## config.mk

```make
export PLATFORM = asap7
export DESIGN_NAME = pc_fetch_ctrl
export DESIGN_NICKNAME = d
export VERILOG_FILES = /design/src/rtl/fetch_pkg.sv /design/src/rtl/fetch_fifo.sv /design/src/rtl/pc_fetch_ctrl.sv
export SDC_FILE = /design/constraint.sdc
export NUM_CORES = 1
export LEC_CHECK = 0
export BUFFER_PORTS_ARGS = -buffer_cell BUFx2_ASAP7_75t_R
export CAP_MARGIN = 20
export CORE_ASPECT_RATIO = 1.25
export CORE_MARGIN = 1.5
export CORE_UTILIZATION = 52
export CORNER = BC
export DETAILED_ROUTE_END_ITERATION = 12
export HOLD_SLACK_MARGIN = 2.0
export PLACE_DENSITY = 0.78
export SYNTH_ARGS = -nofsm -noshare
export SYNTH_HDL_FRONTEND = slang
export SYNTH_SLANG_ARGS = --single-unit
export TNS_END_PERCENT = 100
```

## constraint.sdc

```tcl
# times in ps, capacitances in fF
create_clock -name clk -period 230 [get_ports clk]
set_input_delay 23 -clock clk [delete_from_list [all_inputs] [get_ports clk]]
set_output_delay 23 -clock clk [all_outputs]
set_load 1 [all_outputs]
```

## src/rtl/fetch_pkg.sv

```systemverilog
// rtl/fetch_pkg.sv - shared widths, defaults and FSM encoding for the fetch unit
package fetch_pkg;
  localparam int          XLEN_DEF     = 32;
  localparam logic [31:0] RESET_PC_DEF = 32'h0;
  localparam int          INSTR_W      = 32;
  localparam int          PC_INC       = 4;

  typedef enum logic [1:0] {
    BOOT = 2'd0,
    RUN  = 2'd1,
    HALT = 2'd2
  } fetch_state_e;
endpackage

```

## src/rtl/fetch_fifo.sv

```systemverilog
// rtl/fetch_fifo.sv - synchronous {pc, instr} buffer between fetch and decode
module fetch_fifo #(
  parameter int W     = 64,
  parameter int DEPTH = 2
) (
  input  logic                       clk,
  input  logic                       rst_n,
  input  logic                       push,
  input  logic [W-1:0]               push_data,
  input  logic                       pop,
  input  logic                       flush,
  output logic [W-1:0]               head_data,
  output logic [$clog2(DEPTH+1)-1:0] count,
  output logic                       full,
  output logic                       empty
);
  localparam int PW = (DEPTH > 1) ? $clog2(DEPTH) : 1;
  localparam int CW = $clog2(DEPTH+1);

  logic [W-1:0]  mem [DEPTH];
  logic [PW-1:0] rd_ptr;
  logic [PW-1:0] wr_ptr;
  logic          do_push;
  logic          do_pop;

  function automatic logic [PW-1:0] bump(input logic [PW-1:0] p);
    return (p == PW'(DEPTH-1)) ? '0 : p + PW'(1);
  endfunction

  // flush dominates so a redirect never lets a stale word in or out
  assign do_push   = push && !flush;
  assign do_pop    = pop && !empty && !flush;
  assign empty     = (count == '0);
  assign full      = (count == CW'(DEPTH));
  assign head_data = mem[rd_ptr];

  always_ff @(posedge clk or negedge rst_n) begin
    if (!rst_n) begin
      rd_ptr <= '0;
      wr_ptr <= '0;
      count  <= '0;
    end else if (flush) begin
      rd_ptr <= '0;
      wr_ptr <= '0;
      count  <= '0;
    end else begin
      if (do_push) wr_ptr <= bump(wr_ptr);
      if (do_pop)  rd_ptr <= bump(rd_ptr);
      count <= count + CW'(do_push) - CW'(do_pop);
    end
  end

  always_ff @(posedge clk) begin
    if (do_push) mem[wr_ptr] <= push_data;
  end
endmodule

```

## src/rtl/pc_fetch_ctrl.sv

```systemverilog
// rtl/pc_fetch_ctrl.sv - PC owner, in-order imem fetch, redirect/drop handling
// Optional MISALIGN_TRAP_EN: misaligned redirect pulses misalign_trap and halts fetch.
module pc_fetch_ctrl
  import fetch_pkg::*;
#(
  parameter int              XLEN       = XLEN_DEF,
  parameter logic [XLEN-1:0] RESET_PC   = XLEN'(RESET_PC_DEF),
  parameter int              FIFO_DEPTH = 2
) (
  input  logic               clk,
  input  logic               rst_n,
  input  logic               redirect_valid,
  input  logic [XLEN-1:0]    redirect_target,
  output logic               imem_req,
  output logic [XLEN-1:0]    imem_addr,
  input  logic               imem_gnt,
  input  logic               imem_rvalid,
  input  logic [INSTR_W-1:0] imem_rdata,
  output logic               if_valid,
  output logic [XLEN-1:0]    if_pc,
  output logic [INSTR_W-1:0] if_instr,
  input  logic               if_ready,
  output logic               misalign_trap
);
  localparam int CW = $clog2(FIFO_DEPTH+1);

  fetch_state_e          state;
  logic [XLEN-1:0]       pc;
  logic [XLEN-1:0]       resp_pc;
  logic [CW-1:0]         outstanding;
  logic [CW-1:0]         drop_cnt;
  logic [CW-1:0]         fifo_count;
  logic                  fifo_full;
  logic                  fifo_empty;
  logic                  fifo_push;
  logic                  fifo_pop;
  logic [XLEN+INSTR_W-1:0] fifo_head;
  logic [CW:0]           in_use;
  logic                  grant;
  logic [XLEN-1:0]       target;
  logic                  misaligned;

`ifdef MISALIGN_TRAP_EN
  assign target     = redirect_target;
  assign misaligned = |redirect_target[1:0];
`else
  assign target     = redirect_target & ~XLEN'(3);
  assign misaligned = 1'b0;
`endif

  // credit: in-flight plus buffered words may never exceed the buffer size
  assign in_use    = {1'b0, outstanding} + {1'b0, fifo_count};
  assign imem_req  = (state == RUN) && !redirect_valid && (in_use < (CW+1)'(FIFO_DEPTH));
  assign imem_addr = pc;
  assign grant     = imem_req && imem_gnt;

  assign fifo_push = imem_rvalid && (drop_cnt == '0) && !redirect_valid;
  assign fifo_pop  = if_valid && if_ready && !redirect_valid;
  assign if_valid  = !fifo_empty;
  assign if_pc     = fifo_head[XLEN+INSTR_W-1:INSTR_W];
  assign if_instr  = fifo_head[INSTR_W-1:0];

  always_ff @(posedge clk or negedge rst_n) begin
    if (!rst_n) begin
      state         <= BOOT;
      pc            <= RESET_PC;
      resp_pc       <= RESET_PC;
      outstanding   <= '0;
      drop_cnt      <= '0;
      misalign_trap <= 1'b0;
    end else begin
      misalign_trap <= 1'b0;
      if (redirect_valid) begin
        pc          <= target;
        resp_pc     <= target;
        // everything still in flight belongs to the old path
        drop_cnt    <= outstanding - CW'(imem_rvalid);
        outstanding <= outstanding - CW'(imem_rvalid);
        if (misaligned) begin
          misalign_trap <= 1'b1;
          state         <= HALT;
        end else begin
          state <= RUN;
        end
      end else begin
        if (state == BOOT) state <= RUN;
        if (grant) pc <= pc + XLEN'(PC_INC);
        outstanding <= outstanding + CW'(grant) - CW'(imem_rvalid);
        if (imem_rvalid) begin
          if (drop_cnt != '0) drop_cnt <= drop_cnt - CW'(1);
          else                resp_pc  <= resp_pc + XLEN'(PC_INC);
        end
      end
    end
  end

  fetch_fifo #(
    .W     (XLEN + INSTR_W),
    .DEPTH (FIFO_DEPTH)
  ) u_fifo (
    .clk       (clk),
    .rst_n     (rst_n),
    .push      (fifo_push),
    .push_data ({resp_pc, imem_rdata}),
    .pop       (fifo_pop),
    .flush     (redirect_valid),
    .head_data (fifo_head),
    .count     (fifo_count),
    .full      (fifo_full),
    .empty     (fifo_empty)
  );

  a_no_overflow: assert property (@(posedge clk) disable iff (!rst_n)
    !(fifo_push && fifo_full && !fifo_pop));
endmodule

```

; ---- After elaboration in Yosys (flattened, before gate mapping)
; Memory sizes are Yosys's and may differ from the RTL's.
; Index checks and enable logic that the tools add are counted.
[totals]
register_bits = 74
ram_bits = 128
inputBits = 70
wordCells = 67
n_memories = 1
[classes]
addsub = 11
n_lt_le_gt_ge = 1
n_eq_ne = 2
n_mux = 20
n_reduce_logical = 24
[memory_table]
columns = name, depth, width, read_ports, rd_ports_with_merged_regs, wr, line_no
row1 = u_fifo.mem, 2, 64, 1, 0, 1, fetch_fifo.sv:20  ; logic [W-1:0] mem [DEPTH];
[op_table]
columns = operator, count
row1 = 32-bit 2-to-1 mux, 5
row2 = "32-bit by 3-bit adder with 32-bit output, second input constant", 2
row3 = 2-bit 2-to-1 mux, 7
row4 = 2-bit nonzero test, 7
row5 = 1-bit logical AND, 10
row6 = 1-bit 2-to-1 mux, 8
row7 = 2-bit logical NOT, 3
row8 = 2-bit by 1-bit subtractor with 2-bit output, 3
row9 = 2-bit by 1-bit adder with 2-bit output, 2
row10 = 2-bit AND reduction, 2
row11 = 2-bit by 2-bit adder with 3-bit output, 1
row12 = "3-bit by 2-bit less-than comparator with 1-bit output, second input constant", 1
row13 = "1-bit adder, second input constant", 2
row14 = "2-bit by 1-bit == test with 1-bit output, second input constant", 1
row15 = 1-bit logical NOT, 2
row16 = "2-bit != test, second input constant", 1
row17 = "2-bit by 1-bit subtractor with 2-bit output, second input constant", 1

; ---- Logic depth before layout (Yosys ltp)
; Gate-level depths: netlist of run 1.
[logic_depth]
depth_word = 8
depth_mapped = 8
depth_no_buf = 5

; ---- By module
; Synthesis of run 1 repeated with hierarchy kept, for this count alone.
[unflattened]
cells_unflattened = 1098
hier_area_um2 = 143.875
[modules_own_cells]
columns = mod, n_inst, cells_per_inst, area_per_inst_um2, seq_area_each_um2
row1 = fetch_fifo, 1, 650, 83.514, 38.841
row2 = pc_fetch_ctrl, 1, 448, 60.361, 24.640

; ---- Least setup slack after synthesis of run 1
; No wires, ideal clock.
[synth_path]
path_type = register to register
start = register resp_pc[7]
end = register resp_pc[17]
setup_time_ps = 14.7
arrival_time_ps = 214.0
slack_ps = 1.3
path_stages_with_launch = 6
path_buffers = 0
path_cell_list = DFFASRHQNx1 > OR5x1 > OR4x1 > OR4x1 > XOR2x2 > AO21x1
[synth_between]
elab_chain_len = 4
[synth_lines]
columns = element, line_no
row1 = start: declaration, pc_fetch_ctrl.sv:29  ; logic [XLEN-1:0] resp_pc;
row2 = start signal: assignment, pc_fetch_ctrl.sv:75  ; resp_pc <= target;
row3 = start signal: assignment, pc_fetch_ctrl.sv:91  ; else resp_pc <= resp_pc + XLEN'(PC_INC);
row4 = 32-bit by 3-bit adder with 32-bit output, pc_fetch_ctrl.sv:91
row5 = 32-bit 2-to-1 mux, pc_fetch_ctrl.sv:90  ; if (drop_cnt != '0) drop_cnt <= drop_cnt - CW'(1);
row6 = 32-bit 2-to-1 mux, pc_fetch_ctrl.sv:89  ; if (imem_rvalid) begin
row7 = 32-bit 2-to-1 mux, pc_fetch_ctrl.sv:73  ; if (redirect_valid) begin
; No other way between the ends. The select of a mux whose other input is x is not followed.
; A chain may end at the register's enable or synchronous reset.

; ---- Worst setup path in the final report of run 1
[layout_path]
start = register u_fifo.rd_ptr
end = output if_instr[6]
[layout_between]
elab_chain_len = 1
[layout_lines]
columns = element, line_no
row1 = start: declaration, fetch_fifo.sv:21  ; logic [PW-1:0] rd_ptr;
row2 = start signal: assignment, fetch_fifo.sv:48  ; if (do_pop) rd_ptr <= bump(rd_ptr);
row3 = memory read 2 x 64 bit, --
row4 = end: declaration, pc_fetch_ctrl.sv:21  ; output logic [INSTR_W-1:0] if_instr,
; No other way between the ends.

==> impl_metrics.py, run 1 <==
metrics = {
    "finish": {
        "final_core_util_pct": 68.87,
        "area_growth_pct": 29.94,
        "antenna-diode-count": 0,
        "final_nets": 1591,
        "final_layout_size_suffix_gt1_share_pct": 45.89,
        "n_fill_cell": 1328,
        "finalNonFillerCells": 1668,
        "stdcell_area_um2": 182.3,
    },
    "timing": {
        "min_period_ps": 230.6,
        "finalWorstSetupSlack_ps": -0.6203,
        "slew_headroom_pct": 68.73,
        "worst_pin_slew_ps": 100.1,
        "drv_slew": 0,
        "fin_skew_ps": 4.685,
        "fmax_mhz": 4336,
        "hold_viol": 0,
        "setup_viol": 2,
        "rsz0062_at_grt": "true",
        "post-route-period-util_pct": 100.3,
    },
    "grt": {
        "grt_pass1_wl_um": 4961,
        "overflow": 0,
        "grt_pass1_vias": 10390,
        "grt_usage_pct": 9.795,
        "grt_max_degree": 48,
    },
    "placed_design": {
        "place_congestion": 0.5496,
        "numPortBuffers": 161,
        "placed_area_um2": 159.6,
        "hpwl_um": 2112,
        "placed_cells": 1410,
    },
    "logic_synthesis": {
        "yosys_warnings": 1,
        "synth_top_flop_cell": "DFFHQNx1",
        "yosysSeqAreaShare_pct": 44.41,
        "ys_types": 35,
        "synth_area_per_cell_um2": 0.1329,
        "async_flop_share_pct": 35.75,
        "synth_seq_cells": 193,
        "netlist_instances": 1056,
        "netlist_area_um2": 140.3,
    },
    "die": {
        "die_w_um": 17.69,
        "die_area_um2": 378.0,
        "die_h_um": 21.36,
        "core_area_um2": 264.7,
        "std_cell_rows": 67,
        "start_util_pct": 53.00,
        "io_pins": 169,
    },
    "critical_path": {
        "critPathBufInv": 3,
        "worstSetupPathType": "reg2out",
        "crit_path_max_fanout": 15,
        "path_cells": "BUFx6f > BUFx12f > NAND2x1 > OA21x2 > BUFx2",
        "critPathRequiredTime_ps": 207,
        "cp.arrival_ps": 208,
        "cp_top_family": "buffers and inverters",
        "critPathCaptureType": "output pin",
        "startpoint": "u_fifo.rd_ptr",
        "cp_slowest_stage_delay_ps": 46,
        "start_kind": "register",
        "worst_path_max_delay_cell": "DFFASRHQNx1",
        "r2r_start": "imem_addr[9]",
    },
    "outcome": {
        "failed_checks": "setup timing",
        "status": "finished, violations left",
    },
    "power": {
        "p_clk_share_pct": 17.1,
        "leakagePower_nw": 106.5,
        "seq_power_share_pct": 39.4,
        "switching_share_pct": 31.91,
        "power_density_mw_per_mm2": 32000,
        "ir_worst_vdd_mv": 9.944,
        "p_sw_mw": 1.862,
        "p_int_mw": 3.973,
        "comb_power_share_pct": 43.5,
    },
    "clocking": {
        "clk_latency_ps": 64,
        "ctsLongestPathBuffers": 2,
        "cts_tree": "done",
        "cts-htree-levels": 4,
        "clk_root_buffer_cell": "BUFx4",
        "cts.sinks": 193,
        "cts_buffers": 17,
        "clk_pin_slew_ps": 14,
    },
    "flow_run": {
        "max_cap_violations": 0,
    },
    "detailed_routing": {
        "first_pass_iters": 4,
        "wl_per_cell_um": 1.875,
        "wl_m3_um": 1604,
        "m2Wirelength_um": 1145,
        "drt-initial-drc-count": 144,
        "drc": 0,
        "via_per_inst": 6.653,
        "wirelength_um": 3128,
        "dr_wl_m4_um": 311,
        "vias": 11100,
        "drtAntennaViolNets": 0,
    },
    "hold_path": {
        "hold_path_class": "in2reg",
        "worstHoldStart": "redirect_target[16]",
    },
}
## what timing repair did
action                                 CTS  global route
endpoints found under the hold margin  157             0
setup endpoints to repair               62            59
setup buffers                            2             0
gates resized for setup                  2            22
cloned                                   0             4
hold buffers                           220             0
pin swaps                                0             0
## cells in the mapped netlist, types with 13 or more instances
master,count,area share (%)
NAND2x1,114,7.1
OR3x1,28,1.7
NOR2x1,48,3.0
DFFASRHQNx1,69,19
OR4x1,30,2.2
DFFHQNx1,124,26
OAI21x1,22,1.8
AO21x1,113,7.0
OA21x2,103,7.5
AND2x2,57,3.6
AOI21x1,28,2.3
BUFx2,73,3.8
INVx1,103,3.2
XNOR2x2,18,2.1
AND3x1,33,2.1
OR2x2,16,1.0
XOR2x2,13,1.5
## flip-flops by register name, indices dropped and copies added (netlist names)
name and count:
imem_addr 30, resp_pc 30, drop_cnt 2, outstanding 2, u_fifo.wr_ptr 1, u_fifo.mem 124, u_fifo.count 2, u_fifo.rd_ptr 1
state 1
## area by class of cell
type,count,area (um^2),area share (%)
well taps,134,3.907,2.143
repair buffers,450,35.23,19.32
tie cells,75,3.281,1.799
clock buffers,19,3.835,2.103
clock inverters,13,1.094,0.5998
flip-flops and latches,193,62.31,34.18
inverters,103,4.505,2.471
multi-input cells,681,68.15,37.38
## cell families after synthesis
group	share of synthesized area (%)
buffers and inverters	7.337
flip-flops	44.41
other	0.06235
AO/OA/AOI/OAI	22.16
AND/OR/NAND/NOR	22.49
XOR/XNOR	3.544
## worst register-to-register path: stages (launching register included)
cell,delay [ps]
DFFASRHQNx1,46
OR5x1,42
OR3x1,41
NOR2x1,36
AND4x1,26
AO221x1,16
## layout by cell type (no fill, tap or decap), types with 3 or more instances in the layout
cell / netlist / routed
NAND2x2: 0 / 6
XNOR2x2: 18 / 18
DFFASRHQNx1: 69 / 69
NOR2x1: 48 / 47
XOR2x2: 13 / 13
AO221x1: 11 / 11
BUFx4f: 0 / 4
NAND2x1: 114 / 108
INVx3: 0 / 5
AO22x1: 7 / 7
AND2x2: 57 / 57
OR3x1: 28 / 28
TIELOx1: 1 / 5
OR5x1: 10 / 10
TIEHIx1: 1 / 70
BUFx6f: 2 / 9
OA21x2: 103 / 103
BUFx12f: 0 / 4
INVx1: 103 / 103
DFFHQNx1: 124 / 124
AND3x1: 33 / 33
AO21x1: 113 / 113
OAI21x1: 22 / 22
BUFx3: 2 / 55
AO32x1: 8 / 8
BUFx10: 0 / 16
AOI21x1: 28 / 28
AND4x1: 7 / 7
AOI211x1: 3 / 3
OR4x1: 30 / 30
BUFx2: 73 / 377
OR2x2: 16 / 16
## layer usage
metal	GRT usage (%)	share of wire, %
M6	0	0
M7	0	0
M4	2.784	9.9
M5	1.963	2.1
M2	21.78	37
M3	20.88	51
## power by group through the flow
stage | Clock, mW | Combinational, mW | Sequential [mW]
2_1_floorplan | 0 | 1.70 | 2.31
3_3_place_gp | 0 | 2.25 | 2.32
3_5_place_dp | 0 | 2.28 | 2.33
4_1_cts | 1.01 | 2.48 | 2.29
5_1_grt | 1.04 | 2.67 | 2.32
6_report | 1.00 | 2.54 | 2.30
## metrics by stage
stage / setup TNS [ps] / setup slack [ps] / hold slack (ps) / total power [mW]
final: -0.9014 / -0.6203 / 5.516 / 5.835
after global placement: 0 / 8.386 / 36.32 / 4.578
after floorplan: 0 / 1.263 / 6.097 / 4.005
after detailed placement: 0 / 6.157 / 36.60 / 4.605
after CTS: 0 / 0.5102 / 3.180 / 5.768
after global routing: -310.8 / -9.146 / 3.025 / 6.030
## path summary, 6_finish.rpt
check                               endpoint  slack (ps)  cells after the start
min in group asynchronous      imem_addr[14]           7                      5
setup / recovery                 if_instr[6]        -0.6                      5
max in group asynchronous        resp_pc[23]         173                      5
hold reg to reg            u_fifo.mem[0][41]          37                      1
hold / removal                   resp_pc[16]           6                      4
setup reg to reg               imem_addr[26]           8                      5
(Power assumes the default switching activity.)
==> inputs of run 2 (changes only) <==
- ABC_AREA: not set -> 1
- CORE_UTILIZATION: 52 -> 45
- PLACE_DENSITY: 0.78 -> 0.8
==> impl_metrics.py, run 2 <==
metrics = {
    "finish": {
        "final_core_util_pct": 57.97,
        "most-common-layout-cells": "BUFx2 (365), NOR2x1 (220), AO21x1 (159)",
        "final_nets": 1664,
        "antenna-diode-count": 0,
        "final_common_cell": "BUFx2",
        "area_growth_pct": 26.66,
        "final_layout_size_suffix_gt1_share_pct": 36.90,
        "top_register": "u_fifo.mem",
        "largest_register_ffs": 124,
        "stdcell_area_um2": 192.7,
    },
    "logic_synthesis": {
        "yosys.area.top_type": "DFFHQNx1",
        "ys_types": 35,
        "synth_common_cells": "NOR2x1 (220), AO21x1 (159), DFFHQNx1 (124)",
        "synth_area_leaders": "DFFHQNx1 (24%), DFFASRHQNx1 (17%), NOR2x1 (13%)",
        "async_flop_share_pct": 35.75,
        "yosys_warnings": 1,
        "netlist_area_um2": 152.2,
        "synth_top_area_share_pct": 23.76,
        "yosysSeqAreaShare_pct": 40.95,
        "synth_top_flop_cell": "DFFHQNx1",
        "synth_seq_cells": 193,
        "synth.most_common_cell": "NOR2x1",
        "synth_area_per_cell_um2": 0.1312,
        "netlist_instances": 1160,
    },
    "die": {
        "die_area_um2": 458.1,
        "std_cell_rows": 75,
        "io_pins": 169,
        "die_w_um": 19.45,
        "core_area_um2": 332.4,
        "die_h_um": 23.56,
        "start_util_pct": 45.77,
    },
    "clocking": {
        "ctsLongestPathBuffers": 2,
        "cts_tree": "done",
        "cts.sinks": 193,
        "clk_pin_slew_ps": 18,
        "clk_root_buffer_cell": "BUFx4",
        "cts_buffers": 17,
        "cts-htree-levels": 4,
        "clk_latency_ps": 65,
    },
    "critical_path": {
        "cp.arrival_ps": 269,
        "critPathCaptureType": "register",
        "crit_path_max_fanout": 7,
        "start_kind": "register",
        "critPathRequiredTime_ps": 278,
        "worstSetupPathType": "reg2reg",
    },
    "grt": {
        "grt_pass1_vias": 10930,
        "grt_usage_pct": 8.996,
        "grt_max_degree": 54,
        "overflow": 0,
        "grt_pass1_wl_um": 5489,
    },
    "power": {
        "power_density_mw_per_mm2": 32430,
        "ir_worst_vdd_mv": 17.41,
        "leakagePower_nw": 107.7,
        "finalPower_mw": 6.251,
    },
    "detailed_routing": {
        "wl_per_cell_um": 1.972,
        "drt-initial-drc-count": 230,
        "first_pass_iters": 4,
        "drtAntennaViolNets": 0,
        "drc": 0,
        "vias": 11470,
        "via_per_inst": 6.526,
        "wirelength_um": 3464,
    },
    "flow_run": {
        "max_cap_violations": 0,
    },
    "timing": {
        "fmax_mhz": 4528,
        "rsz0062_at_grt": "true",
        "hold_viol": 0,
        "fin_skew_ps": 5.543,
        "fin_setup_tns_ps": 0,
        "post-route-period-util_pct": 96.02,
        "worst_pin_slew_ps": 87.02,
        "setup_viol": 0,
        "min_period_ps": 220.9,
        "drv_slew": 0,
        "slew_headroom_pct": 72.80,
    },
    "placed_design": {
        "placed_area_um2": 169.8,
        "place_congestion": 0.5661,
        "numPortBuffers": 161,
        "hpwl_um": 2425,
    },
    "outcome": {
        "status": "finished clean",
    },
    "hold_path": {
        "hold_path_class": "in2reg",
    },
}
run 2: cell count changes after synthesis, sizes merged, moves of 40 or more:
cell	previous run	this run
OAI21	22	62
OA21	103	7
AO21	113	159
AOI21	28	101
AND2	57	115
NOR2	48	222
run 2: kinds of logic (layout without fill, tap and decap cells):
group | count (synthesis) | count (layout) | share of synthesized area [%]
XOR/XNOR | 21 | 21 | 2.213
AND/OR/NAND/NOR | 456 | 456 | 27.62
flip-flops | 193 | 193 | 40.95
other | 2 | 75 | 0.05749
buffers and inverters | 147 | 521 | 5.960
AO/OA/AOI/OAI | 341 | 341 | 23.20
run 2: path summary, 6_finish.rpt:
path / slack, ps / endpoint / cells past startpoint / startpoint
max: 9 / resp_pc[22] / 8 / resp_pc[2]
max reg2reg: 9 / resp_pc[22] / 8 / resp_pc[2]
min: 5 / imem_addr[22] / 6 / redirect_target[22]
min reg2reg: 49 / u_fifo.mem[0][42] / 2 / u_fifo.mem[0][42]
min in group asynchronous: 8 / imem_addr[8] / 5 / rst_n
max in group asynchronous: 189 / resp_pc[30] / 5 / rst_n
run 2: repair_timing:
action / 4_1_cts / 5_1_grt
setup buffers: 1 / 0
gates cloned: 0 / 3
gates resized for setup: 6 / 30
pin swaps: 0 / 8
setup endpoints to repair: 60 / 53
hold endpoints to repair: 144 / 0
hold buffers: 206 / 0
run 2: per-stage QoR:
| step | hold WS [ps] | std cells | setup WS (ps) |
|---|---|---|---|
| after detailed placement | 31.37 | 1515 | 16.69 |
| after CTS | 2.838 | 1754 | 0.03109 |
| after global placement | 30.90 | 1515 | 17.80 |
| final | 4.557 | 1757 | 9.144 |
| after floorplan | 6.097 | 1233 | 27.70 |
| after global routing | 2.398 | 1757 | 0.8197 |
run 2: power breakdown:
group	switching [mW]	internal (mW)	total, mW
Clock	0.534	0.544	1.08
Combinational	1.16	1.47	2.64
Sequential	0.452	2.08	2.54
Total	2.15	4.10	6.25
run 2: critical path: stages (launching register included):
cell	delay, ps
DFFASRHQNx1	49
NOR2x1	25
NAND2x1	27
NOR2x2	24
NAND2x1	20
NOR2x1	19
NAND2x1	18
OAI21x1	10
OAI21x1	10
run 2: metal layers:
metal  vias up  wire length, um  GRT usage (%)
M3         637             1759          18.73
M2        6219             1278          20.29
M4          75              350          3.081
M6           0                0              0
M5           0               75          1.620
M7           -                0              0
M1        4535                -              -
run 2: area by class of cell:
type,instances,area (um^2)
tie,75,3.281
inverter,87,3.878
clock inverter,13,1.823
sequential,193,62.31
tap,150,4.374
timing repair buffer,402,31.51
multi-input combinational,818,81.50
clock buffer,19,4.039
fill,1565,139.7
